**config.mk**
```make
export PLATFORM = asap7
export DESIGN_NAME = led_display_frame_reader
export DESIGN_NICKNAME = d
export VERILOG_FILES = /design/src/rtl/led_display_package.sv /design/src/rtl/led_display_rdata_tagger.sv /design/src/rtl/led_display_frame_reader.sv
export SDC_FILE = /design/constraint.sdc
export NUM_CORES = 1
export LEC_CHECK = 0
export BUFFER_PORTS_ARGS = -buffer_cell BUFx2_ASAP7_75t_R
export CELL_PAD_IN_SITES_DETAIL_PLACEMENT = 1
export CELL_PAD_IN_SITES_GLOBAL_PLACEMENT = 2
export CORE_AREA = 2.5 2.5 26.9 27.1
export CORNER = BC
export DETAILED_ROUTE_END_ITERATION = 10
export DIE_AREA = 0 0 29.4 29.6
export GPL_TIMING_DRIVEN = 1
export PLACE_DENSITY_LB_ADDON = 0.1
export SKIP_LAST_GASP = 1
export SYNTH_ARGS = -nofsm -noshare
export SYNTH_HDL_FRONTEND = slang
export SYNTH_SLANG_ARGS = --single-unit
```
**constraint.sdc**
```tcl
# times in ps, capacitances in fF
create_clock -name clk_in -period 225 [get_ports clk_in]
set_input_delay 45 -clock clk_in [delete_from_list [all_inputs] [get_ports clk_in]]
set_output_delay 45 -clock clk_in [all_outputs]
set_load 10 [all_outputs]
```
**src/rtl/led_display_package.sv**
```systemverilog
// Shared definitions for the HUB75 frame reader: channel codes and the flat RGB row layout.
package led_display_package;

    localparam int GL_RGB_CHANNELS = 6;
    localparam int GL_ROW_W        = 32;

    typedef enum logic [2:0] {
        CH_TOP_R = 3'd0,
        CH_TOP_G = 3'd1,
        CH_TOP_B = 3'd2,
        CH_BOT_R = 3'd3,
        CH_BOT_G = 3'd4,
        CH_BOT_B = 3'd5
    } channel_e;

    // Member order puts top_r in the LSBs of the flat row word.
    typedef struct packed {
        logic [GL_ROW_W-1:0] bot_b;
        logic [GL_ROW_W-1:0] bot_g;
        logic [GL_ROW_W-1:0] bot_r;
        logic [GL_ROW_W-1:0] top_b;
        logic [GL_ROW_W-1:0] top_g;
        logic [GL_ROW_W-1:0] top_r;
    } rgb_row_t;

    function automatic logic [GL_RGB_CHANNELS*GL_ROW_W-1:0] pack_row(input rgb_row_t r);
        return {r.bot_b, r.bot_g, r.bot_r, r.top_b, r.top_g, r.top_r};
    endfunction

    function automatic rgb_row_t unpack_row(input logic [GL_RGB_CHANNELS*GL_ROW_W-1:0] flat);
        rgb_row_t r;
        {r.bot_b, r.bot_g, r.bot_r, r.top_b, r.top_g, r.top_r} = flat;
        return r;
    endfunction

endpackage

```
**src/rtl/led_display_rdata_tagger.sv**
```systemverilog
// Tag pipe that follows each RAM read so returning data can be steered to its channel slot.
module led_display_rdata_tagger #(
    parameter int LATENCY = 1
) (
    input  logic       clk_in,
    input  logic       n_reset_in,
    input  logic       issue_in,
    input  logic [2:0] chan_in,
    output logic       tag_valid_out,
    output logic [2:0] tag_chan_out
);

    typedef struct packed {
        logic       valid;
        logic [2:0] chan;
    } tag_t;

    tag_t pipe [LATENCY];

    // NOTE: non-blocking assignments let every stage sample its neighbour's pre-edge value.
    always_ff @(posedge clk_in or negedge n_reset_in) begin
        if (!n_reset_in) begin
            for (int i = 0; i < LATENCY; i++) begin
                pipe[i] <= '0;
            end
        end else begin
            pipe[0] <= '{valid: issue_in, chan: chan_in};
            for (int i = 1; i < LATENCY; i++) begin
                pipe[i] <= pipe[i-1];
            end
        end
    end

    assign tag_valid_out = pipe[LATENCY-1].valid;
    assign tag_chan_out  = pipe[LATENCY-1].chan;

endmodule

```
**src/rtl/led_display_frame_reader.sv**
```systemverilog
// Frame-buffer reader: fetches six channel words per scan row, assembles them and
// presents the row on a valid/ready port while the next row is prefetched.
module led_display_frame_reader
    import led_display_package::*;
#(
    parameter int ROW_W       = 32,
    parameter int SCAN_ROWS   = 16,
    parameter int RAM_LATENCY = 1,
    parameter int ROW_ADDR_W  = $clog2(SCAN_ROWS),
    parameter int RAM_ADDR_W  = ROW_ADDR_W + 4
) (
    input  logic                         clk_in,
    input  logic                         n_reset_in,
    input  logic                         enable_in,
    input  logic                         bank_swap_in,
    output logic                         swap_ack_out,
    output logic                         bank_out,
    output logic                         ram_rd_en_out,
    output logic [RAM_ADDR_W-1:0]        ram_address_out,
    input  logic [ROW_W-1:0]             ram_rdata_in,
    output logic [GL_RGB_CHANNELS*ROW_W-1:0] row_data_out,
    output logic                         row_valid_out,
    output logic [ROW_ADDR_W-1:0]        row_address_out,
    output logic                         row_first_out,
    input  logic                         row_ready_in
);

    if (RAM_LATENCY < 1 || RAM_LATENCY > 4) begin : g_bad_latency
        $error("led_display_frame_reader: RAM_LATENCY must be in 1..4");
    end
    if (SCAN_ROWS < 2 || (SCAN_ROWS & (SCAN_ROWS - 1)) != 0) begin : g_bad_rows
        $error("led_display_frame_reader: SCAN_ROWS must be a power of 2, >= 2");
    end

    typedef enum logic [1:0] {
        S_IDLE  = 2'd0,
        S_ISSUE = 2'd1,
        S_WAIT  = 2'd2,
        S_FULL  = 2'd3
    } state_e;

    state_e                          state, state_next;
    channel_e                        chan;
    logic [ROW_ADDR_W-1:0]           row, asm_row;
    logic                            bank, swap_pending;
    logic                            issue, swap_now, eff_bank, load;
    logic                            tag_valid;
    logic [2:0]                      tag_chan;
    logic [ROW_W-1:0]                slot [GL_RGB_CHANNELS];
    logic [GL_RGB_CHANNELS*ROW_W-1:0] asm_flat;

    assign issue    = (state == S_ISSUE);
    // The swap lands on the very first read of a new frame, so that read already uses the new bank.
    assign swap_now = issue && (chan == CH_TOP_R) && (row == '0) && swap_pending;
    assign eff_bank = bank ^ swap_now;
    assign load     = (state == S_FULL) && (!row_valid_out || row_ready_in);

    assign ram_rd_en_out   = issue;
    assign ram_address_out = issue ? {eff_bank, row, chan} : '0;
    assign swap_ack_out    = swap_now;
    assign bank_out        = eff_bank;

    // NOTE: state_next takes a default before the case, so no path leaves it unassigned (no latch).
    always_comb begin
        state_next = state;
        unique case (state)
            S_IDLE:  if (enable_in) state_next = S_ISSUE;
            S_ISSUE: if (chan == CH_BOT_B) state_next = S_WAIT;
            S_WAIT:  if (tag_valid && tag_chan == CH_BOT_B) state_next = S_FULL;
            S_FULL:  if (load) state_next = S_IDLE;
            default: state_next = S_IDLE;
        endcase
    end

    always_ff @(posedge clk_in or negedge n_reset_in) begin
        if (!n_reset_in) begin
            state        <= S_IDLE;
            chan         <= CH_TOP_R;
            row          <= '0;
            asm_row      <= '0;
            bank         <= 1'b0;
            swap_pending <= 1'b0;
        end else begin
            state <= state_next;
            if (issue) begin
                if (chan == CH_BOT_B) begin
                    chan    <= CH_TOP_R;
                    asm_row <= row;
                    row     <= row + ROW_ADDR_W'(1);
                end else begin
                    chan <= channel_e'(chan + 3'd1);
                end
            end
            // A request coinciding with the swap cycle re-arms for the next frame.
            if (swap_now) begin
                bank         <= ~bank;
                swap_pending <= bank_swap_in;
            end else if (bank_swap_in) begin
                swap_pending <= 1'b1;
            end
        end
    end

    led_display_rdata_tagger #(
        .LATENCY (RAM_LATENCY)
    ) u_tagger (
        .clk_in        (clk_in),
        .n_reset_in    (n_reset_in),
        .issue_in      (issue),
        .chan_in       (chan),
        .tag_valid_out (tag_valid),
        .tag_chan_out  (tag_chan)
    );

    // NOTE: the assembly slots carry no reset; clearing the tag valids is enough, since a row
    // is only presented after all six slots have been rewritten.
    always_ff @(posedge clk_in) begin
        if (tag_valid) begin
            slot[tag_chan] <= ram_rdata_in;
        end
    end

    for (genvar k = 0; k < GL_RGB_CHANNELS; k++) begin : g_flat
        assign asm_flat[k*ROW_W +: ROW_W] = slot[k];
    end

    always_ff @(posedge clk_in or negedge n_reset_in) begin
        if (!n_reset_in) begin
            row_valid_out   <= 1'b0;
            row_data_out    <= '0;
            row_address_out <= '0;
            row_first_out   <= 1'b0;
        end else if (load) begin
            row_valid_out   <= 1'b1;
            row_data_out    <= asm_flat;
            row_address_out <= asm_row;
            row_first_out   <= (asm_row == '0);
        end else if (row_ready_in) begin
            row_valid_out <= 1'b0;
        end
    end

endmodule

```
# After elaboration in Yosys (flattened, before gate mapping)
# Memories as Yosys holds them, arrays and structs flattened. A register that Yosys moved wholly into a read port is not among the register bits.
# Cells that the tools add are included.
# totals
ff_bits	25
mem_bits_rw	192
input_bits	37
n_memories	1
# mem_list
memory	depth	width	read_ports	rd_ports_with_merged_regs	write_ports	line	rtl
slot	6	32	6	6	1	led_display_frame_reader.sv:49	logic [ROW_W-1:0] slot [GL_RGB_CHANNELS];
# op_classes
add_sub_neg	2
eq_ne	9
mux	13
n_bitwise	2
n_reduce_logical	21
# op_table
operator	count
zero test 4 bit	2
2-to-1 mux 2 bit	4
2-to-1 mux 8 bit	1
case mux 2 bit (4 select lines)	1
zero test 1 bit	7
equality test 3 bit (second input constant)	2
2-to-1 mux 1 bit	6
!= test 2 bit (second input constant)	3
logical AND 1 bit	5
adder 4 x 1 -> 4 bit (second input constant)	1
equality test 2 bit (second input constant)	2
AND reduction 4 bit	1
nonzero test 2 bit	2
adder 3 x 1 -> 3 bit (second input constant)	1
zero test 3 bit	1
2-to-1 mux 3 bit	1
equality test 2 x 1 -> 1 bit (second input constant)	1
zero test 2 bit	1
!= test 2 x 1 -> 1 bit (second input constant)	1
AND reduction 2 bit	1
logical OR 1 bit	1
inverter 1 bit	1
XOR 1 bit	1

# Longest topological paths before layout
# Gate-level depths: netlist of the first run.
# logic_depth
word_depth	6
mapped_depth	7
depth_no_buf	5

# Modules after synthesis
# A second synthesis of the first run with hierarchy kept.
# hier_totals
hier_cells	1552
area_unflattened_um2	234.024
# by_module_without_submodules
mod	instances	cells_per_inst	area_per_inst_um2
led_display_frame_reader	1	1543	232.172
led_display_rdata_tagger	1	9	1.852

# Worst setup path after synthesis of the first run
# OpenSTA, ideal clock, no wires.
# synth_path
path_type	register to output
from	register state[0]
to	output port bank_out
arrival_ps	183.5
slack_ps	-3.5
stages_incl_launch_ff	6
n_path_buf	0
cell_sequence	DFFASRHQNx1 -> INVx2 -> NAND2x1 -> INVx2 -> AND2x4 -> XNOR2x2
# synth_between
elab_chain_cells	5
# synth_lines
item	line	rtl
start: declaration	led_display_frame_reader.sv:42	state_e state, state_next;
start signal: assignment	led_display_frame_reader.sv:84	state <= state_next;
equality test 2 x 1 -> 1 bit	led_display_frame_reader.sv:52	assign issue = (state == S_ISSUE);
via ram_rd_en_out	led_display_frame_reader.sv:18	output logic ram_rd_en_out,
logical AND 1 bit (3 in a row)	led_display_frame_reader.sv:54	assign swap_now = issue && (chan == CH_TOP_R) && (row == '0) && swap_pending;
via swap_ack_out	led_display_frame_reader.sv:16	output logic swap_ack_out,
XOR 1 bit	led_display_frame_reader.sv:55	assign eff_bank = bank ^ swap_now;
end: declaration	led_display_frame_reader.sv:17	output logic bank_out,
# The timed path passes the listed nets, and every way through them passes these cells.

# Worst setup path in the final report of the first run
# layout_path
from	register chan[1]
to	output port bank_out
# layout_between
elab_chain_cells	5
# layout_lines
item	line	rtl
start: declaration	led_display_frame_reader.sv:43	channel_e chan;
start signal: assignment	led_display_frame_reader.sv:91	chan <= channel_e'(chan + 3'd1);
zero test 3 bit	led_display_frame_reader.sv:54	
logical AND 1 bit (3 in a row)	led_display_frame_reader.sv:54	
XOR 1 bit	led_display_frame_reader.sv:55	
# Every way passes these cells.

==> flow_metrics.py, run 1 <==
metrics = {
    "critical_path": {
        "path_cells": "AND2x2 > AND4x1 > AND2x4 > XNOR2x2 > BUFx6f",
        "start_kind": "register",
        "crit_family": "simple AND/OR/NAND/NOR gates",
        "crit_fanout": 3,
        "required_ps": 180,
        "cp-end-kind": "output port",
        "crit_slowest_cell": "DFFASRHQNx1",
        "crit_type": "reg2out",
        "timing.critical_path.buf_inv": 1,
        "cp_slowest_stage_delay_ps": 46,
        "arrival_ps": 225,
    },
    "detailed_routing": {
        "viasPerCell": 6.46,
        "wl_m3_mm": 2.59,
        "drt_iter0_markers": 262,
        "vias": 14695,
        "route.m4.wl_um": 520,
        "drtAntennaViolNets": 0,
        "drt_pass1_iterations": 4,
        "routed_wl_mm": 5.61,
        "m2_length_mm": 2.28,
        "post_drt_wl_per_cell_um": 2.46,
        "drc": 0,
    },
    "power": {
        "switchingPower_mw": 1.08,
        "combPwrFrac_pct": 3.1,
        "power_frac_seq_pct": 48.8,
        "internal_power_mw": 3.16,
        "clkPwrFrac_pct": 48.1,
        "switching_share_pct": 25.4,
        "max-vdd-ir-drop_v": 0.00644,
        "powerDensity_nw_per_um2": 14800,
        "p_leak_nw": 185,
    },
    "timing": {
        "timing.hold.ws_ps": 6.44,
        "fin_setup_tns_ps": -746,
        "fin_crit_sh_pct": 120,
        "fin_crit_ps": 270,
        "fmax_mhz": 3700,
        "rsz0062_at_grt": "yes",
        "setup_viol": 90,
        "final_max_slew_viol_count": 0,
        "relSlewSlack_pct": 59.4,
        "hold_violations": 0,
        "setup_slack_ps": -45.2,
        "skew_ps": 8.45,
        "max_slew.worst_pin.slew_ps": 130,
    },
    "outcome": {
        "status": "complete, but fails checks",
        "violations": "negative setup slack",
    },
    "global_route": {
        "grt_use_total_pct": 7.23,
        "grt_pass1_wl_mm": 7.95,
        "grt_pass1_vias": 13507,
        "grt_start_max_net_pins": 48,
        "grt-ovfl-total": 0,
    },
    "clock_tree": {
        "root_buffer": "BUFx8",
        "clkSinkCount": 409,
        "cts.clk_slew.worst_paths_ps": 14,
        "cts_tree": "built",
        "cts_buffers": 22,
        "clockBufferDepth": 3,
        "clock_latency_ps": 72,
        "htree_levels": 1,
    },
    "logic_synthesis": {
        "synth_most_common_cell": "DFFASRHQNx1",
        "synthTopCellsByArea": "DFFASRHQNx1, DFFHQNx1, OA21x2",
        "ys.flop_type": "DFFASRHQNx1",
        "yosysTopAreaCell": "DFFASRHQNx1",
        "yosysSeqAreaShare_pct": 58.9,
        "syn_area_um2": 235,
        "synthCells": 1545,
        "yosys.area.top_type_share_pct": 35.0,
        "synth.yosys.warnings": 1,
        "synth-seq-cells": 409,
        "async_reset_ff_share_pct": 53.1,
        "synth_cell_types": 28,
        "synth.avg_cell_area_um2": 0.152,
        "synth_commonest_cells": "DFFASRHQNx1, INVx1, OA21x2, NAND2x1, NOR2x1",
    },
    "floorplan": {
        "core_region_area_um2": 592,
        "pin_count": 246,
        "start_util_pct": 39.7,
        "die-height_um": 29.6,
        "die_w_um": 29.4,
        "row_count": 90,
        "die-area_um2": 870,
    },
    "place": {
        "hpwl_mm": 3.85,
        "place_congestion": 0.542,
        "portBuffers": 245,
        "placedCellCount": 2155,
    },
    "layout": {
        "area_delta_synth_final_pct": 21.8,
        "final_cells": 2276,
        "layout.nets": 2117,
        "nFillCells": 3775,
        "n_antenna_cell": 0,
        "drive_gt1_share_pct": 31.8,
        "utilization_pct": 48.3,
    },
    "run": {
        "maxCapViolations": 0,
    },
    "hold_path": {
        "min_path_type": "in2reg",
    },
}
==> through the flow <==
stage	setup WS, ps	cell area, um2	power [mW]
after floorplan	0.993	244	2.17
after global placement	16.1	264	2.25
after detailed placement	15.1	264	2.25
after CTS	-52.9	278	4.27
after global routing	-53.8	286	4.34
final	-45.2	286	4.24
==> path summary, 6_finish.rpt <==
| check | from | endpoint | slack [ps] | depth (start not counted) |
|---|---|---|---|---|
| worst max-delay path | chan[1] | bank_out | -45 | 5 |
| worst min-delay path | bank_swap_in | swap_pending | 6 | 5 |
| worst max register to register | state[1] | row_data_out[56] | -10 | 10 |
| worst min register to register | slot[0][14] | row_data_out[14] | 38 | 2 |
| max in group asynchronous | n_reset_in | row_data_out[121] | 143 | 4 |
| min in group asynchronous | n_reset_in | row_data_out[101] | 8 | 3 |
==> tightest hold or removal path, delay by kind of cell <==
kind	cells	cell delay, ps
buffers and inverters	4	40
AO/OA/AOI/OAI	1	5
==> what timing repair did <==
| action | 4_1_cts | 5_1_grt |
|---|---|---|
| resized for setup | 44 | 92 |
| pin swaps | 4 | 9 |
| endpoints found under the setup margin | 11 | 104 |
| setup buffers | 8 | 13 |
| hold buffers | 41 | 0 |
| hold endpoints to repair | 219 | 0 |
| gates cloned | 0 | 19 |
==> sequential cells by signal (all words and copies together) (netlist names), 2 cells and up <==
register and count:
row_data_out 192, slot 192, asm_row 4, row 4
row_address_out 4, chan 3, u_tagger.tag_chan_out 3, state 2
==> area by class of cell <==
| type | count | area [um2] | area share, % |
|---|---|---|---|
| tie | 217 | 9.49 | 3.32 |
| timing repair buffer | 383 | 36.1 | 12.6 |
| inverter | 213 | 9.37 | 3.28 |
| multi-input combinational | 834 | 78.4 | 27.4 |
| tap | 180 | 5.25 | 1.84 |
| clock buffer | 33 | 8.44 | 2.95 |
| clock inverter | 7 | 0.802 | 0.280 |
| sequential | 409 | 138 | 48.3 |
==> cell usage in the layout, fill, tap and decap left out, types with 3 or more instances in the layout <==
| cell type | count |
|---|---|
| BUFx4f | 6 |
| INVx3 | 3 |
| BUFx12f | 21 |
| AND3x1 | 6 |
| NOR2x1 | 194 |
| DFFHQNx1 | 192 |
| AND2x2 | 3 |
| OR4x1 | 3 |
| OAI21x1 | 4 |
| AO21x1 | 193 |
| XNOR2x2 | 6 |
| TIEHIx1 | 217 |
| AND4x1 | 3 |
| AND4x2 | 3 |
| BUFx3 | 39 |
| BUFx16f | 21 |
| BUFx12 | 3 |
| BUFx4 | 3 |
| OR3x1 | 3 |
| BUFx2 | 277 |
| NAND2x1 | 181 |
| DFFASRHQNx1 | 217 |
| AND3x2 | 3 |
| OA21x2 | 202 |
| NAND2x2 | 20 |
| BUFx6f | 38 |
| INVx1 | 211 |
| BUFx8 | 8 |
==> per-layer routing <==
metal | vias to the layer above | part of all wire, % | GRT usage [%]
M4 | 182 | 9.3 | 3.04
M7 | - | 0 | 0
M3 | 557 | 46 | 14.3
M6 | 0 | 0 | 0
M2 | 8318 | 41 | 16.4
M5 | 0 | 3.9 | 1.67
M1 | 5638 | - | -
==> power by group through the flow <==
stage	logic, mW	clock network [mW]	registers (mW)
2_1_floorplan	0.0340	0	2.13
4_1_cts	0.132	2.07	2.07
3_5_place_dp	0.116	0	2.13
3_3_place_gp	0.116	0	2.13
6_report	0.131	2.04	2.07
5_1_grt	0.141	2.14	2.06
==> logic make-up after synthesis <==
kind of cell,synth area share [%]
AO/OA/AOI/OAI,16.3
XOR/XNOR,0.484
buffers and inverters,8.32
flip-flops,58.9
other,0.0186
AND/OR/NAND/NOR,15.9
Note: power is estimated with default switching activity, not from simulation.
==> inputs of run 2 (changes only) <==
- SKIP_CTS_REPAIR_TIMING: default -> 1
- clock period: 225 -> 290 ps (I/O delays scaled with it)
==> flow_metrics.py, run 2 (synthesized netlist as in run 1, its figures left out) <==
metrics = {
    "outcome": {
        "status": "finished, final reports clean",
    },
    "detailed_routing": {
        "drt_pass1_iterations": 4,
        "drt_iter0_markers": 304,
        "routed_wl_mm": 5.32,
        "drc": 0,
        "drtAntennaViolNets": 0,
        "viasPerCell": 6.46,
        "vias": 14115,
        "post_drt_wl_per_cell_um": 2.43,
    },
    "critical_path": {
        "cp-end-kind": "output port",
        "start_kind": "register",
        "r2r_slack_ps": 33,
        "reg2reg_from": "state[1]",
        "crit_family": "simple AND/OR/NAND/NOR gates",
        "arrival_ps": 232,
        "cp_slowest_stage_delay_ps": 53,
        "reg2regPathDepth": 6,
        "r2r_end": "row_data_out[143]",
        "crit_slowest_cell": "DFFASRHQNx1",
        "timing.critical_path.buf_inv": 1,
        "path_cells": "AND2x2 > AND4x1 > AND2x4 > XNOR2x2 > BUFx6f",
        "required_ps": 232,
        "crit_fanout": 5,
        "crit_type": "reg2out",
    },
    "timing": {
        "setup_viol": 0,
        "skew_ps": 9.42,
        "fin_crit_ps": 290,
        "fmax_mhz": 3450,
        "rsz0062_at_grt": "yes",
        "hold_violations": 0,
        "fin_crit_sh_pct": 99.9,
        "relSlewSlack_pct": 54.2,
        "final_max_slew_viol_count": 0,
        "fin_setup_tns_ps": 0,
        "max_slew.worst_pin.slew_ps": 146,
    },
    "clock_tree": {
        "clkSinkCount": 409,
        "clockBufferDepth": 3,
        "cts.clk_slew.worst_paths_ps": 22,
        "clock_latency_ps": 73,
        "htree_levels": 1,
        "root_buffer": "BUFx8",
        "cts_buffers": 22,
        "cts_tree": "built",
    },
    "place": {
        "placedCellCount": 2130,
        "place_congestion": 0.539,
        "portBuffers": 245,
        "hpwl_mm": 3.78,
    },
    "global_route": {
        "grt_pass1_vias": 13255,
        "grt_pass1_wl_mm": 7.89,
        "grt-ovfl-total": 0,
        "grt_start_max_net_pins": 76,
        "grt_use_total_pct": 7.17,
    },
    "layout": {
        "mostFrequentLayoutCells": "BUFx2, DFFASRHQNx1, TIEHIx1",
        "final_cells": 2184,
        "area_delta_synth_final_pct": 15.9,
        "drive_gt1_share_pct": 27.6,
        "n_antenna_cell": 0,
        "nFillCells": 3688,
        "largest_registers": "row_data_out: 192 flops, slot: 192 flops",
        "layout.nets": 2025,
        "final_common_cell": "BUFx2",
    },
    "floorplan": {
        "die-area_um2": 870,
        "die_w_um": 29.4,
        "core_region_area_um2": 592,
        "die-height_um": 29.6,
        "pin_count": 246,
        "row_count": 90,
        "start_util_pct": 39.7,
    },
    "power": {
        "p_leak_nw": 167,
        "powerDensity_nw_per_um2": 12000,
        "max-vdd-ir-drop_v": 0.00509,
    },
    "run": {
        "maxCapViolations": 0,
    },
    "hold_path": {
        "min_to": "slot[0][31]",
        "min_path_type": "in2reg",
        "min_from": "ram_rdata_in[31]",
        "hold_depth": 2,
    },
}
[run 2: cell count changes in the layout (fill, tap and decap cells not counted), sizes merged]
cell | previous run | this run
BUF | 416 | 324
[run 2: metrics by stage]
step	hold slack, ps	total power, mW	utilization (%)	setup WS (ps)	instance area, um2
3_5_place_dp	39.0	1.74	44.2	51.6	262
5_1_grt	0.828	3.34	46.0	-10.2	272
6_report	3.43	3.25	46.0	0.419	272
3_3_place_gp	38.0	1.74	44.2	55.0	262
2_1_floorplan	36.8	1.68	-	48.5	244
4_1_cts	-15.5	3.28	45.8	-30.0	271
[run 2: worst reg2reg max path, stage delays in order, from the launching register on]
cell,delay (ps)
DFFASRHQNx1,54
BUFx3,21
NOR2x1,11
OA21x2,29
BUFx24,36
NAND2x1,69
OA21x2,19
[run 2: how the worst max path moves through the flow]
stage	endpoint	slack, ps	cells past startpoint	startpoint
4_1_cts	bank_out	-30	6	state[0]
5_1_grt	bank_out	-10	5	row[0]
3_3_place_gp	bank_out	55	6	state[0]
6_report	bank_out	0.4	5	chan[2]
2_1_floorplan	bank_out	49	5	state[0]
3_5_place_dp	bank_out	52	6	state[0]
[run 2: report_power, final]
part / switching [mW] / total, mW / internal [mW]
Combinational: 0.0734 / 0.0869 / 0.0133
Clock: 0.760 / 1.56 / 0.802
Sequential: 0.0000000000000000123 / 1.60 / 1.60
[run 2: cell type report]
class / instances / area, um2 / share of cell area [%]
Clock buffer: 33 / 8.27 / 3.04
Clock inverter: 7 / 0.860 / 0.316
Inverter: 213 / 9.37 / 3.44
Multi-Input combinational cell: 834 / 77.0 / 28.3
Sequential cell: 409 / 138 / 50.8
Tap cell: 180 / 5.25 / 1.93
Tie cell: 217 / 9.49 / 3.49
Timing Repair Buffer: 291 / 23.6 / 8.68
[run 2: per-layer routing]
metal	track usage, %	share of wire (%)	routed length, um
M2	16.3	41	2190
M3	14.0	45	2400
M4	3.14	9.5	506
M5	1.70	4.1	218
M6	0	0	0
M7	0	0	0
==> inputs of run 3 (changes only) <==
- HOLD_SLACK_MARGIN: default -> 8.0
==> flow_metrics.py, run 3 (synthesized netlist as in run 1, its figures left out) <==
metrics = {
    "outcome": {
        "status": "finished, final reports clean",
    },
    "timing": {
        "fin_crit_sh_pct": 100,
        "max_slew.worst_pin.slew_ps": 140,
        "final_max_slew_viol_count": 0,
        "setup_viol": 0,
        "hold_violations": 0,
        "skew_ps": 9.49,
        "setup_slack_ps": 0.135,
        "fmax_mhz": 3450,
        "relSlewSlack_pct": 56.3,
        "rsz0062_at_grt": "yes",
        "fin_crit_ps": 290,
    },
    "critical_path": {
        "cp-end-kind": "output port",
        "crit_fanout": 5,
        "required_ps": 232,
        "arrival_ps": 232,
        "start_kind": "register",
        "crit_type": "reg2out",
    },
    "place": {
        "place_area_um2": 262,
        "hpwl_mm": 3.78,
        "portBuffers": 245,
        "place_congestion": 0.539,
        "dp_worst_setup_slack_ps": 51.6,
    },
    "hold_path": {
        "min_path_type": "in2reg",
    },
    "detailed_routing": {
        "post_drt_wl_per_cell_um": 2.42,
        "wl_m3_mm": 2.43,
        "route.m4.wl_um": 511,
        "drt_pass1_iterations": 4,
        "drc": 0,
        "drt_iter0_markers": 304,
        "m2_length_mm": 2.19,
        "viasPerCell": 6.42,
        "routed_wl_mm": 5.35,
        "vias": 14214,
        "drtAntennaViolNets": 0,
    },
    "power": {
        "p_leak_nw": 169,
        "power_mw": 3.26,
        "max-vdd-ir-drop_v": 0.00509,
        "powerDensity_nw_per_um2": 11900,
    },
    "floorplan": {
        "row_count": 90,
        "die_w_um": 29.4,
        "die-height_um": 29.6,
        "core_region_area_um2": 592,
        "die-area_um2": 870,
        "start_util_pct": 39.7,
        "pin_count": 246,
    },
    "layout": {
        "stdcell_area_um2": 274,
        "largest_registers": "row_data_out: 192 flops, slot: 192 flops",
        "mostFrequentLayoutCells": "BUFx2, DFFASRHQNx1, TIEHIx1",
        "drive_gt1_share_pct": 28.6,
        "layout.nets": 2054,
        "final_common_cell": "BUFx2",
        "utilization_pct": 46.3,
        "area_delta_synth_final_pct": 16.8,
        "nFillCells": 3702,
        "n_antenna_cell": 0,
    },
    "clock_tree": {
        "clock_latency_ps": 73,
        "clkSinkCount": 409,
        "cts_buffers": 22,
        "cts.clk_slew.worst_paths_ps": 15,
        "clockBufferDepth": 3,
        "htree_levels": 1,
        "cts_tree": "built",
        "root_buffer": "BUFx8",
    },
    "global_route": {
        "grt_pass1_vias": 13255,
        "grt-ovfl-total": 0,
        "grt_use_total_pct": 7.17,
        "grt_pass1_wl_mm": 7.89,
        "grt_start_max_net_pins": 76,
    },
    "run": {
        "maxCapViolations": 0,
    },
}
-- run 3: cell count changes in the layout (fill, tap and decap cells not counted) --
| cell | delta |
|---|---|
| BUFx2 | +29 |
-- run 3: layout make-up --
class / count / area (um2) / area share, %
multi-input combinational: 834 / 77.0 / 28.1
sequential: 409 / 138 / 50.4
timing repair buffer: 320 / 25.7 / 9.38
tie: 217 / 9.49 / 3.46
inverter: 213 / 9.37 / 3.42
clock inverter: 7 / 0.860 / 0.314
clock buffer: 33 / 8.27 / 3.01
tap: 180 / 5.25 / 1.91
-- run 3: worst max-delay path: stages, from the launching register on --
cell and delay, ps:
DFFASRHQNx1 54, INVx3 14, NAND2x1 14, INVx2 14
AND2x4 18, XNOR2x2 26, BUFx6f 16
-- run 3: power by group --
group	switching (mW)	internal (mW)
Sequential	0.0000000000000000123	1.60
Clock	0.760	0.802
Combinational	0.0759	0.0198
-- run 3: worst paths after layout --
check                               endpoint        start  depth (start not counted)  slack [ps]
max reg2reg                row_data_out[143]     state[1]                          6          33
min in group asynchronous   row_data_out[80]   n_reset_in                          3          20
min reg2reg                 row_data_out[11]  slot[0][11]                          2          37
max in group asynchronous  row_data_out[101]   n_reset_in                          3         215
min                                 state[0]    enable_in                          4          12
max                                 bank_out     state[0]                          6         0.1
-- run 3: per-stage QoR --
| step | hold slack (ps) | instances | TNS (ps) |
|---|---|---|---|
| floorplan | 36.8 | 1761 | 0 |
| detailed placement | 39.0 | 2130 | 0 |
| global placement | 38.0 | 2130 | 0 |
| global route | 8.55 | 2213 | -17.3 |
| CTS | -15.5 | 2170 | -55.7 |
| finish | 11.9 | 2213 | 0 |
-- run 3: per-layer routing --
metal | GRT usage, % | vias to the layer above | part of all wire [%]
M7 | 0 | - | 0
M6 | 0 | 0 | 0
M5 | 1.70 | 0 | 3.9
M4 | 3.14 | 162 | 9.6
M3 | 14.0 | 550 | 45
M2 | 16.3 | 7989 | 41
M1 | - | 5513 | -
